File: src/rtl/ex_div_if.sv
`default_nettype none
// +----------------------------------------------------------------------+
// | Module : ex_div_if                                                   |
// | Desc   : EX-stage divider handshake bundle (pipeline <-> divider).   |
// | Rev    : 1.0  initial release                                        |
// +----------------------------------------------------------------------+
interface ex_div_if #(
   parameter int XLEN = 32
);
   logic            e_start;
   logic [2:0]      e_funct3;
   logic [XLEN-1:0] e_src_a;
   logic [XLEN-1:0] e_src_b;
   logic            e_flush;
   logic [XLEN-1:0] e_div_result;
   logic            e_div_busy;
   logic            e_div_done;

   modport master (
      output e_start, e_funct3, e_src_a, e_src_b, e_flush,
      input  e_div_result, e_div_busy, e_div_done
   );

   modport slave (
      input  e_start, e_funct3, e_src_a, e_src_b, e_flush,
      output e_div_result, e_div_busy, e_div_done
   );
endinterface
`default_nettype wire

File: src/rtl/ex_div_unit.sv
`default_nettype none
// +----------------------------------------------------------------------+
// | Module : ex_div_unit                                                 |
// | Desc   : Iterative radix-2 restoring RV32M divider (DIV/DIVU/REM/REMU)|
// | Rev    : 1.0  initial release                                        |
// +----------------------------------------------------------------------+
module ex_div_unit #(
   parameter int XLEN = 32
) (
   input  wire       clk,
   input  wire       reset,
   ex_div_if.slave   div
);
   localparam int CW = $clog2(XLEN);

   localparam logic [1:0] c_idle = 2'd0;
   localparam logic [1:0] c_calc = 2'd1;
   localparam logic [1:0] c_done = 2'd2;

   localparam logic [CW-1:0]   c_cnt_init = CW'(XLEN - 1);
   localparam logic [XLEN-1:0] c_one      = {{(XLEN-1){1'b0}}, 1'b1};
   localparam logic [XLEN-1:0] c_int_min  = {1'b1, {(XLEN-1){1'b0}}};

   logic [1:0]        r_state;
   logic [1:0]        w_state_next;
   logic [CW-1:0]     r_cnt;
   logic [2*XLEN:0]   r_acc;
   logic [XLEN-1:0]   r_divisor;
   logic              r_is_rem;
   logic              r_neg_q;
   logic              r_neg_r;
   logic [XLEN-1:0]   r_result;
   logic              w_busy;
   logic              w_done;

   // Operand decode, only meaningful while IDLE
   logic              w_signed;
   logic              w_is_rem;
   logic              w_accept;
   logic              w_div0;
   logic              w_ovf;
   logic [XLEN-1:0]   w_abs_a;
   logic [XLEN-1:0]   w_abs_b;

   assign w_signed = ~div.e_funct3[0];
   assign w_is_rem = div.e_funct3[1];
   assign w_accept = (r_state == c_idle) & div.e_start & ~div.e_flush;
   assign w_div0   = (div.e_src_b == '0);
   assign w_ovf    = w_signed & (div.e_src_a == c_int_min) & (div.e_src_b == '1);
   assign w_abs_a  = (w_signed & div.e_src_a[XLEN-1]) ? -div.e_src_a : div.e_src_a;
   assign w_abs_b  = (w_signed & div.e_src_b[XLEN-1]) ? -div.e_src_b : div.e_src_b;

   // One restoring step on {rem, quo}; the extra top bit keeps the shifted remainder exact
   logic [2*XLEN:0]   w_sh;
   logic [XLEN+1:0]   w_trial;
   logic              w_ge;
   logic [2*XLEN:0]   w_acc_next;
   logic [XLEN-1:0]   w_quo_fin;
   logic [XLEN-1:0]   w_rem_fin;
   logic [XLEN-1:0]   w_result_fix;

   assign w_sh       = r_acc << 1;
   assign w_trial    = {1'b0, w_sh[2*XLEN:XLEN]} - {2'b00, r_divisor};
   assign w_ge       = ~w_trial[XLEN+1];
   assign w_acc_next = w_ge ? {w_trial[XLEN:0], w_sh[XLEN-1:0] | c_one} : w_sh;
   assign w_quo_fin  = r_neg_q ? -w_acc_next[XLEN-1:0] : w_acc_next[XLEN-1:0];
   assign w_rem_fin  = r_neg_r ? -w_acc_next[2*XLEN-1:XLEN] : w_acc_next[2*XLEN-1:XLEN];
   assign w_result_fix = r_is_rem ? w_rem_fin : w_quo_fin;

   always_ff @(posedge clk or posedge reset) begin
      if (reset) r_state <= c_idle;
      else       r_state <= w_state_next;
   end

   always_comb begin
      w_state_next = r_state;
      case (r_state)
         c_idle: begin
            if (w_accept) w_state_next = (w_div0 | w_ovf) ? c_done : c_calc;
         end
         c_calc: begin
            if (div.e_flush)          w_state_next = c_idle;
            else if (r_cnt == '0)     w_state_next = c_done;
         end
         c_done:  w_state_next = c_idle;
         default: w_state_next = c_idle;
      endcase
   end

   always_comb begin
      w_busy = 1'b0;
      w_done = 1'b0;
      if (!reset) begin
         w_busy = w_accept | (r_state == c_calc);
         w_done = (r_state == c_done) & ~div.e_flush;
      end
   end

   // Result is loaded on the edge entering DONE so it is valid during the done pulse
   always_ff @(posedge clk or posedge reset) begin
      if (reset) begin
         r_cnt     <= '0;
         r_acc     <= '0;
         r_divisor <= '0;
         r_is_rem  <= 1'b0;
         r_neg_q   <= 1'b0;
         r_neg_r   <= 1'b0;
         r_result  <= '0;
      end else begin
         case (r_state)
            c_idle: begin
               if (w_accept) begin
                  r_is_rem  <= w_is_rem;
                  r_neg_q   <= w_signed & (div.e_src_a[XLEN-1] ^ div.e_src_b[XLEN-1]);
                  r_neg_r   <= w_signed & div.e_src_a[XLEN-1];
                  r_divisor <= w_abs_b;
                  r_acc     <= {{(XLEN+1){1'b0}}, w_abs_a};
                  r_cnt     <= c_cnt_init;
                  if (w_div0)     r_result <= w_is_rem ? div.e_src_a : '1;
                  else if (w_ovf) r_result <= w_is_rem ? '0 : c_int_min;
               end
            end
            c_calc: begin
               if (!div.e_flush) begin
                  r_acc <= w_acc_next;
                  r_cnt <= r_cnt - 1'b1;
                  if (r_cnt == '0) r_result <= w_result_fix;
               end
            end
            default: ;
         endcase
      end
   end

   assign div.e_div_result = r_result;
   assign div.e_div_busy   = w_busy;
   assign div.e_div_done   = w_done;
endmodule
`default_nettype wire
File: src/flat_wrapper.sv
// flat-port wrapper written by rule: the top's interface ports become plain ports
module ex_div_unit_flat 
#(
   parameter int XLEN = 32
)
  (clk, reset, div_e_start, div_e_funct3, div_e_src_a, div_e_src_b, div_e_flush, div_e_div_result, div_e_div_busy, div_e_div_done);
  ex_div_if #(.XLEN(XLEN)) div_i ();
  input  wire clk;
  input  wire reset;
  input wire logic [$bits(div_i.e_start)-1:0] div_e_start;
  input wire logic [$bits(div_i.e_funct3)-1:0] div_e_funct3;
  input wire logic [$bits(div_i.e_src_a)-1:0] div_e_src_a;
  input wire logic [$bits(div_i.e_src_b)-1:0] div_e_src_b;
  input wire logic [$bits(div_i.e_flush)-1:0] div_e_flush;
  output wire logic [$bits(div_i.e_div_result)-1:0] div_e_div_result;
  output wire logic [$bits(div_i.e_div_busy)-1:0] div_e_div_busy;
  output wire logic [$bits(div_i.e_div_done)-1:0] div_e_div_done;
  assign div_i.e_start = div_e_start;
  assign div_i.e_funct3 = div_e_funct3;
  assign div_i.e_src_a = div_e_src_a;
  assign div_i.e_src_b = div_e_src_b;
  assign div_i.e_flush = div_e_flush;
  assign div_e_div_result = div_i.e_div_result;
  assign div_e_div_busy = div_i.e_div_busy;
  assign div_e_div_done = div_i.e_div_done;
  ex_div_unit #(.XLEN(XLEN)) u_core (.clk(clk), .reset(reset), .div(div_i));
endmodule
File: config.mk
export PLATFORM = asap7
export DESIGN_NAME = ex_div_unit_flat
export DESIGN_NICKNAME = d
export VERILOG_FILES = /design/src/rtl/ex_div_if.sv /design/src/rtl/ex_div_unit.sv /design/src/flat_wrapper.sv
export SDC_FILE = /design/constraint.sdc
export NUM_CORES = 1
export LEC_CHECK = 0
export ABC_AREA = 1
export CAP_MARGIN = 20
export CORE_ASPECT_RATIO = 1.1
export CORE_UTILIZATION = 60
export CORNER = TC
export DETAILED_ROUTE_END_ITERATION = 12
export DONT_BUFFER_PORTS = 1
export GPL_TIMING_DRIVEN = 0
export PLACE_DENSITY = 0.81
export SYNTH_ARGS = -nofsm -noshare
export SYNTH_HDL_FRONTEND = slang
export SYNTH_SLANG_ARGS = --single-unit
File: constraint.sdc
# times in ps, capacitances in fF
create_clock -name clk -period 930 [get_ports clk]
set_input_delay 186 -clock clk [delete_from_list [all_inputs] [get_ports clk]]
set_output_delay 186 -clock clk [all_outputs]
set_load 3 [all_outputs]
==> results of run 1 <==
==> how the worst max path moves through the flow <==
stage                     startpoint                     endpoint  slack, ps  cells past startpoint
CTS                   div_e_src_b[3]  u_core.div.e_div_result[13]        356                     13
global placement               reset               div_e_div_done       -119                      2
global route        u_core.r_acc[54]  u_core.div.e_div_result[14]        338                     19
detailed placement    div_e_src_b[3]  u_core.div.e_div_result[13]        266                     13
floorplan                      reset               div_e_div_done         34                      2
finish                         reset               div_e_div_done        347                      4
==> metal layers <==
| metal | GRT usage, % | wire length, um |
|---|---|---|
| M4 | 5.00 | 859 |
| M6 | 0 | 4 |
| M7 | 0.171 | 7 |
| M2 | 34.7 | 1810 |
| M5 | 3.28 | 153 |
| M3 | 30.6 | 2780 |
==> registers in the layout, indices dropped and copies added, names as in the netlist <==
signal,flops
u_core.div.e_div_result,32
u_core.r_acc,64
u_core.r_cnt,5
u_core.r_divisor,32
u_core.r_is_rem,1
u_core.r_neg_q,1
u_core.r_neg_r,1
u_core.r_state,2
==> logic make-up after synthesis <==
group | count (synthesis)
xor gates and xnor gates | 132
adders and majority gates | 9
other | 1
DFF | 138
AOI/OAI and AO/OA | 600
buffers and inverters | 368
and+or+nand+nor | 671
==> cells in the mapped netlist, types with 42 or more instances <==
cell / n / area (um^2)
DFFASRHQNx1: 138 / 52.3
OAI21x1: 201 / 23.4
AND2x2: 74 / 6.47
NAND2x1: 202 / 17.7
BUFx2: 59 / 4.30
AO21x1: 194 / 17.0
INVx1: 276 / 12.1
OA21x2: 42 / 4.29
AND3x1: 48 / 4.20
XOR2x2: 96 / 15.4
AOI21x1: 114 / 13.3
NOR2x1: 217 / 19.0
==> stage by stage <==
| stage | cells | TNS (ps) | power, mW | hold WS (ps) | instance area, um^2 |
|---|---|---|---|---|---|
| global route | 2238 | 0 | 2.25 | 63.5 | 241 |
| global placement | 2204 | -213 | 1.95 | 60.7 | 234 |
| detailed placement | 2206 | 0 | 1.98 | 61.5 | 234 |
| floorplan | 2056 | 0 | 1.79 | 57.9 | 229 |
| finish | 2238 | 0 | 2.17 | 61.5 | 241 |
| CTS | 2238 | 0 | 2.16 | 61.0 | 241 |
==> area by class of cell <==
cell class | count | area, um^2
Inverter | 288 | 12.9
Multi-Input combinational cell | 1412 | 150
Timing Repair Buffer | 2 | 0.875
Tap cell | 148 | 4.32
Clock inverter | 14 | 2.65
Clock buffer | 18 | 3.57
Fill cell | 1992 | 126
Tie cell | 138 | 6.04
Sequential cell | 138 | 52.3
Buffer | 80 | 7.68
==> cells in the final DEF, fill, tap and decap left out, types with 10 or more instances in the layout <==
cell type	netlist	layout
XNOR2x2	30	30
DFFASRHQNx1	138	138
AND4x1	16	16
INVx2	10	10
NOR2x1	217	217
INVx1	276	275
OR3x1	33	33
BUFx2	59	59
XOR2x2	96	96
AND2x2	74	74
NAND2x2	17	17
NOR2x2	12	12
OA21x2	42	42
AO32x1	13	13
BUFx10	0	17
AO21x1	194	194
OAI21x1	201	201
AND3x1	48	48
NAND2x1	202	202
AO22x1	18	18
AOI21x1	114	114
NAND3x1	17	17
TIEHIx1	1	138
==> report_power, final <==
group          switching, mW  internal [mW]
Clock                 0.0909         0.0904
Sequential            0.0839          0.254
Combinational           1.04          0.619
Total                   1.21          0.964
==> worst max-delay path, delay by kind of cell <==
family / cells / cell delay [ps]
buffers and inverters: 3 / 107
AND/OR/NAND/NOR: 1 / 56
==> flow_metrics.env, run 1 <==
export IMPL_via_per_inst=7.82
export IMPL_period_needed_ps=583
export IMPL_cts_resized=0
export IMPL_initial_utilization_pct=60.9
export IMPL_syn_to_final_growth_pct=7.82
export IMPL_route_detailed_drc=0
export IMPL_clk_pin_slew_ps=18
export IMPL_crit_slowest_cell="AND4x1"
export IMPL_die_h_um=22.2
export IMPL_p_leak_nw=170
export IMPL_netlist_area_um2=223
export IMPL_root_buffer="BUFx4"
export IMPL_grt_pass1_wl_mm=8.50
export IMPL_fp_row_count=74
export IMPL_finalHoldViolations=0
export IMPL_cts_hold_buffers=0
export IMPL_wire_per_inst_um=2.51
export IMPL_antenna_cells=0
export IMPL_rr_worst_depth=19
export IMPL_worstPathMaxFanout=56
export IMPL_avgSynthCellArea_um2=0.116
export IMPL_die_area_um2=453
export IMPL_cp_end_kind="primary output"
export IMPL_grt_overflow=0
export IMPL_netlist_instances=1919
export IMPL_place_ws_ps=266
export IMPL_synth_comb_area_leader="compound AO/OA/AOI/OAI gates"
export IMPL_peakVddDrop_mv=4.69
export IMPL_synth_compound_area_share_pct=28.9
export IMPL_synth_distinct_cells=46
export IMPL_gp_congestion=0.648
export IMPL_slew_violations=0
export IMPL_rr_startpoint="u_core.r_acc[54]"
export IMPL_drive_gt1_share_pct=20.0
export IMPL_worstMarginPinSlew_ps=131
export IMPL_clock_skew_ps=6.93
export IMPL_drt_initial_drc_count=319
export IMPL_cp_start_kind="input port"
export IMPL_hold_end="u_core.r_cnt[4]"
export IMPL_cp_common_cell="BUFx24"
export IMPL_yosysWarnings=1
export IMPL_hpwl_mm=4.63
export IMPL_nets=2149
export IMPL_r2r_slack_ps=356
export IMPL_clk_latency_ps=90
export IMPL_max_slew_margin_pct=59.1
export IMPL_synthArstFlopShare_pct=100
export IMPL_cts_buffers=17
export IMPL_maxCapViolCount=0
export IMPL_clk_path_buf_depth=2
export IMPL_clock_sinks=138
export IMPL_rsz0062_at_grt="false"
export IMPL_finalSetupViolCount=0
export IMPL_ant_nets=0
export IMPL_synthAdderAreaFrac_pct=0.562
export IMPL_postCtsSetupBuffers=0
export IMPL_ys_ff_latch=138
export IMPL_critPathKind="in -> out"
export IMPL_worst_ep_arrival_time_ps=397
export IMPL_synth_seq_area_share_pct=23.4
export IMPL_wl_mm=5.62
export IMPL_coreArea_um2=367
export IMPL_cpPeakStageDelay_ps=56
export IMPL_crit_chain="INVx4 -> BUFx24 -> BUFx24 -> AND4x1"
export IMPL_fmax_mhz=1710
export IMPL_post_route_period_util_pct=62.7
export IMPL_cts_htree_levels=4
export IMPL_num_vias=17500
export IMPL_min_path_cells=1
export IMPL_track_usage_pct=15.1
export IMPL_ys_flop_type="DFFASRHQNx1"
export IMPL_required_ps=744
export IMPL_grt_max_degree=57
export IMPL_r2r_end="u_core.div.e_div_result[14]"
export IMPL_worstHoldStart="u_core.r_cnt[4]"
export IMPL_yosys_area_share_xor_xnor_pct=9.52
export IMPL_firstDrtPassIters=5
export IMPL_die_w_um=20.4
export IMPL_utilization_pct=65.6
export IMPL_power_density_nw_per_um2=9030
export IMPL_ios=105
export IMPL_setup_ws_ps=347
export IMPL_yosys_area_share_simple_pct=28.4
export IMPL_io_buffer_count=0
export IMPL_grt_pass1_vias=15600
export IMPL_cts_tree="done"
export IMPL_status="finished clean"
export IMPL_hp_class="reg -> reg"
Power figures use the tool's default switching activity.
==> inputs of run 2 (changes only) <==
==> constraint.sdc (replaced) <==
# times in ps, capacitances in fF
create_clock -name clk -period 560 [get_ports clk]
set_input_delay 112 -clock clk [delete_from_list [all_inputs] [get_ports clk]]
set_output_delay 112 -clock clk [all_outputs]
set_load 3 [all_outputs]
==> run 2 against run 1 <==
  * Routed wire length grew 0.30%
  * Non-clock buffer count is 56 higher
  * Die area is the same
  * Largest power group unchanged
  * Power rose by 71%
  * Design area grew 1.8%
  * Register-to-register slack got worse by 340 ps
  * Largest cell class unchanged
==> flow_metrics.env, run 2 (synthesized netlist as in run 1, its figures left out) <==
export IMPL_status="finished clean"
export IMPL_power_density_nw_per_um2=15200
export IMPL_num_fill_cells=2023
export IMPL_hp_class="in -> async"
export IMPL_syn_to_final_growth_pct=9.75
export IMPL_hpwl_mm=4.65
export IMPL_peakVddDrop_mv=7.96
export IMPL_cts_buffers=17
export IMPL_clock_sinks=138
export IMPL_grt_max_degree=54
export IMPL_wl_m2_mm=1.83
export IMPL_worst_ep_arrival_time_ps=617
export IMPL_most_common_layout_cells="INVx1 (273), NOR2x1 (217), NAND2x1 (201), OAI21x1 (201), AO21x1 (194)"
export IMPL_clk_path_buf_depth=2
export IMPL_worstMarginPinSlew_ps=146
export IMPL_period_needed_ps=549
export IMPL_fp_row_count=74
export IMPL_ios=105
export IMPL_rr_startpoint="u_core.r_acc[48]"
export IMPL_rsz0062_at_grt="true"
export IMPL_place_ws_ps=-27.2
export IMPL_post_route_period_util_pct=98.0
export IMPL_route_detailed_drc=0
export IMPL_root_buffer="BUFx4"
export IMPL_wl_m3_mm=2.81
export IMPL_gp_congestion=0.652
export IMPL_drive_gt1_share_pct=22.3
export IMPL_initial_utilization_pct=60.9
export IMPL_die_w_um=20.4
export IMPL_cts_htree_levels=4
export IMPL_finalHoldViolations=0
export IMPL_clock_skew_ps=6.23
export IMPL_crit_start="u_core.r_acc[48]"
export IMPL_clk_pin_slew_ps=16
export IMPL_cp_start_kind="flip-flop"
export IMPL_largest_register_ffs=64
export IMPL_max_slew_margin_pct=54.5
export IMPL_maxCapViolCount=0
export IMPL_antenna_cells=0
export IMPL_track_usage_pct=15.0
export IMPL_cts_tree="done"
export IMPL_grt_pass1_vias=15400
export IMPL_die_h_um=22.2
export IMPL_wire_per_inst_um=2.46
export IMPL_wl_m4_um=840
export IMPL_nets=2205
export IMPL_cp_end_kind="flip-flop"
export IMPL_via_per_inst=7.69
export IMPL_slew_violations=0
export IMPL_die_area_um2=453
export IMPL_required_ps=629
export IMPL_top_register="u_core.r_acc"
export IMPL_grt_overflow=0
export IMPL_layout_commonest_cell="INVx1"
export IMPL_critPathKind="reg -> reg"
export IMPL_firstDrtPassIters=4
export IMPL_worstPathMaxFanout=10
export IMPL_p_leak_nw=178
export IMPL_coreArea_um2=367
export IMPL_r2r_slack_ps=11
export IMPL_drt_initial_drc_count=282
export IMPL_io_buffer_count=0
export IMPL_fmax_mhz=1820
export IMPL_ant_nets=0
export IMPL_num_vias=17600
export IMPL_wl_mm=5.64
export IMPL_cts_hold_buffers=0
export IMPL_setup_ws_ps=11.4
export IMPL_timing_hold_ws_ps=15.0
export IMPL_clk_latency_ps=91
export IMPL_finalSetupViolCount=0
export IMPL_fin_setup_tns_ps=0
export IMPL_grt_pass1_wl_mm=8.46
-- run 2: changes by cell type in the layout (fill, tap and decap cells not counted), sizes merged --
cell / change
BUF: +63
INV: -2
CKINVDC: -5
-- run 2: report_power, final --
group          switching (mW)  internal, mW
clock                   0.127         0.179
combinational            1.75          1.11
sequential              0.131         0.423
-- run 2: through the flow --
step | util, % | total power [mW] | area (um^2) | instances
6_report | 66.8 | 3.71 | 245 | 2294
5_1_grt | 66.8 | 3.84 | 245 | 2294
4_1_cts | 65.4 | 3.59 | 240 | 2240
3_5_place_dp | 63.9 | 3.28 | 234 | 2206
3_3_place_gp | 63.7 | 3.24 | 234 | 2204
2_1_floorplan | - | 2.97 | 229 | 2056
-- run 2: routing by layer --
layer  GRT usage, %  vias up
M7                0        -
M6                0        2
M5             3.18       11
M4             4.88      131
M3             30.6     1360
M2             34.5     9615
M1                -     6530
-- run 2: worst paths after layout --
| kind | end | cells after the start |
|---|---|---|
| setup / recovery | u_core.div.e_div_result[13] | 21 |
| hold / removal | u_core.div.e_div_result[3] | 1 |
| setup reg to reg | u_core.div.e_div_result[13] | 21 |
| hold reg to reg | u_core.r_acc[27] | 1 |
| max in group asynchronous | u_core.r_divisor[5] | 2 |
| min in group clk | u_core.r_divisor[0] | 1 |
-- run 2: cell type report --
cell class	count	area (um^2)	area share (%)
Timing Repair Buffer	58	5.95	2.43
Sequential cell	138	52.3	21.4
Multi-Input combinational cell	1412	150	61.4
Buffer	80	7.68	3.14
Clock buffer	25	4.75	1.94
Clock inverter	7	0.627	0.256
Tie cell	138	6.04	2.46
Inverter	288	12.9	5.26
Tap cell	148	4.32	1.76
-- run 2: critical path, stage by stage, from the launching register on --
cell         delay, ps
DFFASRHQNx1         82
XNOR2x1             35
AND2x2              26
INVx1               15
NOR2x1              23
NAND2x2             23
NOR2x2              18
INVx2               10
OAI21x1             23
BUFx12f             32
NAND2x1             16
OAI21x1             23
NAND2x1             24
INVx1               21
NAND2x1             17
NOR2x1              23
NAND2x2             24
NAND2x2             14
AND2x2              24
NOR2x1              16
OAI21x1             17
AOI21x1             14
-- run 2: timing repair --
action,in CTS,in global routing
setup buffers,2,54
gates resized for setup,0,3
pin swaps,1,15
endpoints found under the setup margin,1,19
==> inputs of run 3 (changes only) <==
--- a/config.mk
+++ b/config.mk
@@ -7,13 +7,16 @@
 export LEC_CHECK = 0
 export ABC_AREA = 1
 export CAP_MARGIN = 20
+export CELL_PAD_IN_SITES_DETAIL_PLACEMENT = 0
+export CELL_PAD_IN_SITES_GLOBAL_PLACEMENT = 1
 export CORE_ASPECT_RATIO = 1.1
-export CORE_UTILIZATION = 60
+export CORE_UTILIZATION = 51
 export CORNER = TC
 export DETAILED_ROUTE_END_ITERATION = 12
 export DONT_BUFFER_PORTS = 1
 export GPL_TIMING_DRIVEN = 0
-export PLACE_DENSITY = 0.81
+export PLACE_DENSITY = 0.86
+export SETUP_SLACK_MARGIN = 30.0
 export SYNTH_ARGS = -nofsm -noshare
 export SYNTH_HDL_FRONTEND = slang
 export SYNTH_SLANG_ARGS = --single-unit
==> run 3 against run 2 <==
  * Design area rose by 3.9%
  * Global-route usage fell by 0.94 points
  * Critical path depth decreased by 1
  * Largest power group unchanged
==> flow_metrics.env, run 3 (synthesized netlist as in run 1, its figures left out) <==
export IMPL_status="finished clean"
export IMPL_clk_pin_slew_ps=13
export IMPL_clock_skew_ps=6.81
export IMPL_crit_start="u_core.r_acc[57]"
export IMPL_power_density_nw_per_um2=15900
export IMPL_route_detailed_drc=0
export IMPL_top_register="u_core.r_acc"
export IMPL_grt_pass1_wl_mm=9.15
export IMPL_io_buffer_count=0
export IMPL_cp_start_kind="flip-flop"
export IMPL_grt_pass1_vias=15900
export IMPL_finalHoldViolations=0
export IMPL_gp_congestion=0.647
export IMPL_finalSetupViolCount=0
export IMPL_firstDrtPassIters=4
export IMPL_worstMarginPinSlew_ps=131
export IMPL_die_h_um=23.9
export IMPL_worst_ep_arrival_time_ps=595
export IMPL_worstPathMaxFanout=6
export IMPL_clk_path_buf_depth=2
export IMPL_p_sw_mw=2.12
export IMPL_ios=105
export IMPL_power_frac_seq_pct=13.3
export IMPL_track_usage_pct=14.0
export IMPL_hpwl_mm=4.86
export IMPL_post_route_period_util_pct=95.6
export IMPL_antenna_cells=0
export IMPL_die_w_um=21.9
export IMPL_ant_nets=0
export IMPL_combPwrFrac_pct=77.3
export IMPL_period_needed_ps=535
export IMPL_clock_sinks=138
export IMPL_initial_utilization_pct=52.0
export IMPL_max_slew_margin_pct=59.2
export IMPL_hp_class="in -> async"
export IMPL_grt_max_degree=53
export IMPL_power_share_clock_pct=9.4
export IMPL_via_per_inst=7.65
export IMPL_nets=2275
export IMPL_num_vias=18200
export IMPL_most_common_layout_cells="INVx1 (262), NOR2x1 (212), OAI21x1 (201)"
export IMPL_largest_register_ffs=64
export IMPL_drt_initial_drc_count=359
export IMPL_fp_row_count=80
export IMPL_critPathKind="reg -> reg"
export IMPL_num_fill_cells=2365
export IMPL_syn_to_final_growth_pct=14.1
export IMPL_cts_hold_buffers=0
export IMPL_swShare_pct=52.4
export IMPL_rr_startpoint="u_core.r_acc[57]"
export IMPL_timing_hold_ws_ps=28.6
export IMPL_cts_htree_levels=4
export IMPL_wl_mm=6.20
export IMPL_cts_buffers=17
export IMPL_utilization_pct=59.3
export IMPL_die_area_um2=526
export IMPL_rsz0062_at_grt="true"
export IMPL_fmax_mhz=1870
export IMPL_peakVddDrop_mv=6.43
export IMPL_drive_gt1_share_pct=26.1
export IMPL_p_int_mw=1.93
export IMPL_clk_latency_ps=82
export IMPL_cp_end_kind="flip-flop"
export IMPL_maxCapViolCount=0
export IMPL_wire_per_inst_um=2.61
export IMPL_grt_overflow=0
export IMPL_layout_commonest_cell="INVx1"
export IMPL_root_buffer="BUFx8"
export IMPL_cts_tree="done"
export IMPL_slew_violations=0
export IMPL_p_leak_nw=193
export IMPL_coreArea_um2=429
export IMPL_required_ps=619
## run 3: path summary, 6_finish.rpt
kind                                                     to  slack [ps]  cells past startpoint
min in group clk                        u_core.r_divisor[0]          35                      1
worst max register to register  u_core.div.e_div_result[10]          25                     20
worst max-delay path            u_core.div.e_div_result[10]          25                     20
worst min register to register             u_core.r_acc[27]          62                      1
max in group asynchronous              u_core.r_divisor[26]         402                      2
worst min-delay path            u_core.div.e_div_result[25]          29                      1
## run 3: final cells by class
cell class	count	area, um^2	share of cell area, %
Multi-Input combinational cell	1412	152	59.6
Inverter	288	13.1	5.13
Clock buffer	20	5.86	2.30
Buffer	80	7.77	3.05
Tie cell	138	6.04	2.37
Clock inverter	12	1.09	0.429
Tap cell	160	4.67	1.83
Sequential cell	138	52.3	20.5
Timing Repair Buffer	128	12.2	4.78
## run 3: per-stage QoR
stage / power, mW / setup TNS, ps / std cells / cell area (um^2) / setup slack (ps)
4_1_cts: 3.85 / 0 / 2342 / 250 / 29.3
2_1_floorplan: 2.97 / 0 / 2056 / 229 / 32.8
6_report: 4.05 / 0 / 2376 / 255 / 24.7
3_3_place_gp: 3.27 / -564 / 2216 / 234 / -35.1
5_1_grt: 4.18 / 0 / 2376 / 255 / 10.5
3_5_place_dp: 3.30 / -578 / 2218 / 235 / -35.4
## run 3: power by group through the flow
| stage | Clock [mW] | Sequential (mW) | Combinational [mW] |
|---|---|---|---|
| finish | 0.382 | 0.538 | 3.13 |
| global route | 0.395 | 0.545 | 3.24 |
| CTS | 0.384 | 0.537 | 2.93 |
| detailed placement | 0 | 0.568 | 2.73 |
| global placement | 0 | 0.568 | 2.70 |
| floorplan | 0 | 0.543 | 2.43 |
## run 3: routing by layer
metal,track usage (%),up-vias,share of wire [%],wire length (um)
M7,0,-,0,0
M6,0,0,0,0
M5,3.44,0,3.1,193
M4,3.77,143,13,776
M3,28.5,1293,49,3050
M2,32.8,10100,35,2180
M1,-,6675,-,-
## run 3: worst max-delay path, stage by stage (launching register included)
cell and delay, ps:
DFFASRHQNx1 75, XNOR2x1 38, AND2x4 31, NAND2x2 18
NOR2x2 20, INVx3 14, NOR2x2 13, INVx2 10
OAI21x1 23, BUFx12 41, NAND2x2 18, NAND2x2 15
NAND2x2 15, NOR2x2 16, AOI21x1 33, BUFx3 33
AO21x1 20, XOR2x2 29, OAI21x1 17, NAND2x1 14
OAI21x1 13
## run 3: what timing repair did
item | 4_1_cts | 5_1_grt
cloned | 1 | 1
pin swaps | 32 | 64
setup buffers | 91 | 33
resized for setup | 16 | 27
setup endpoints to repair | 25 | 24
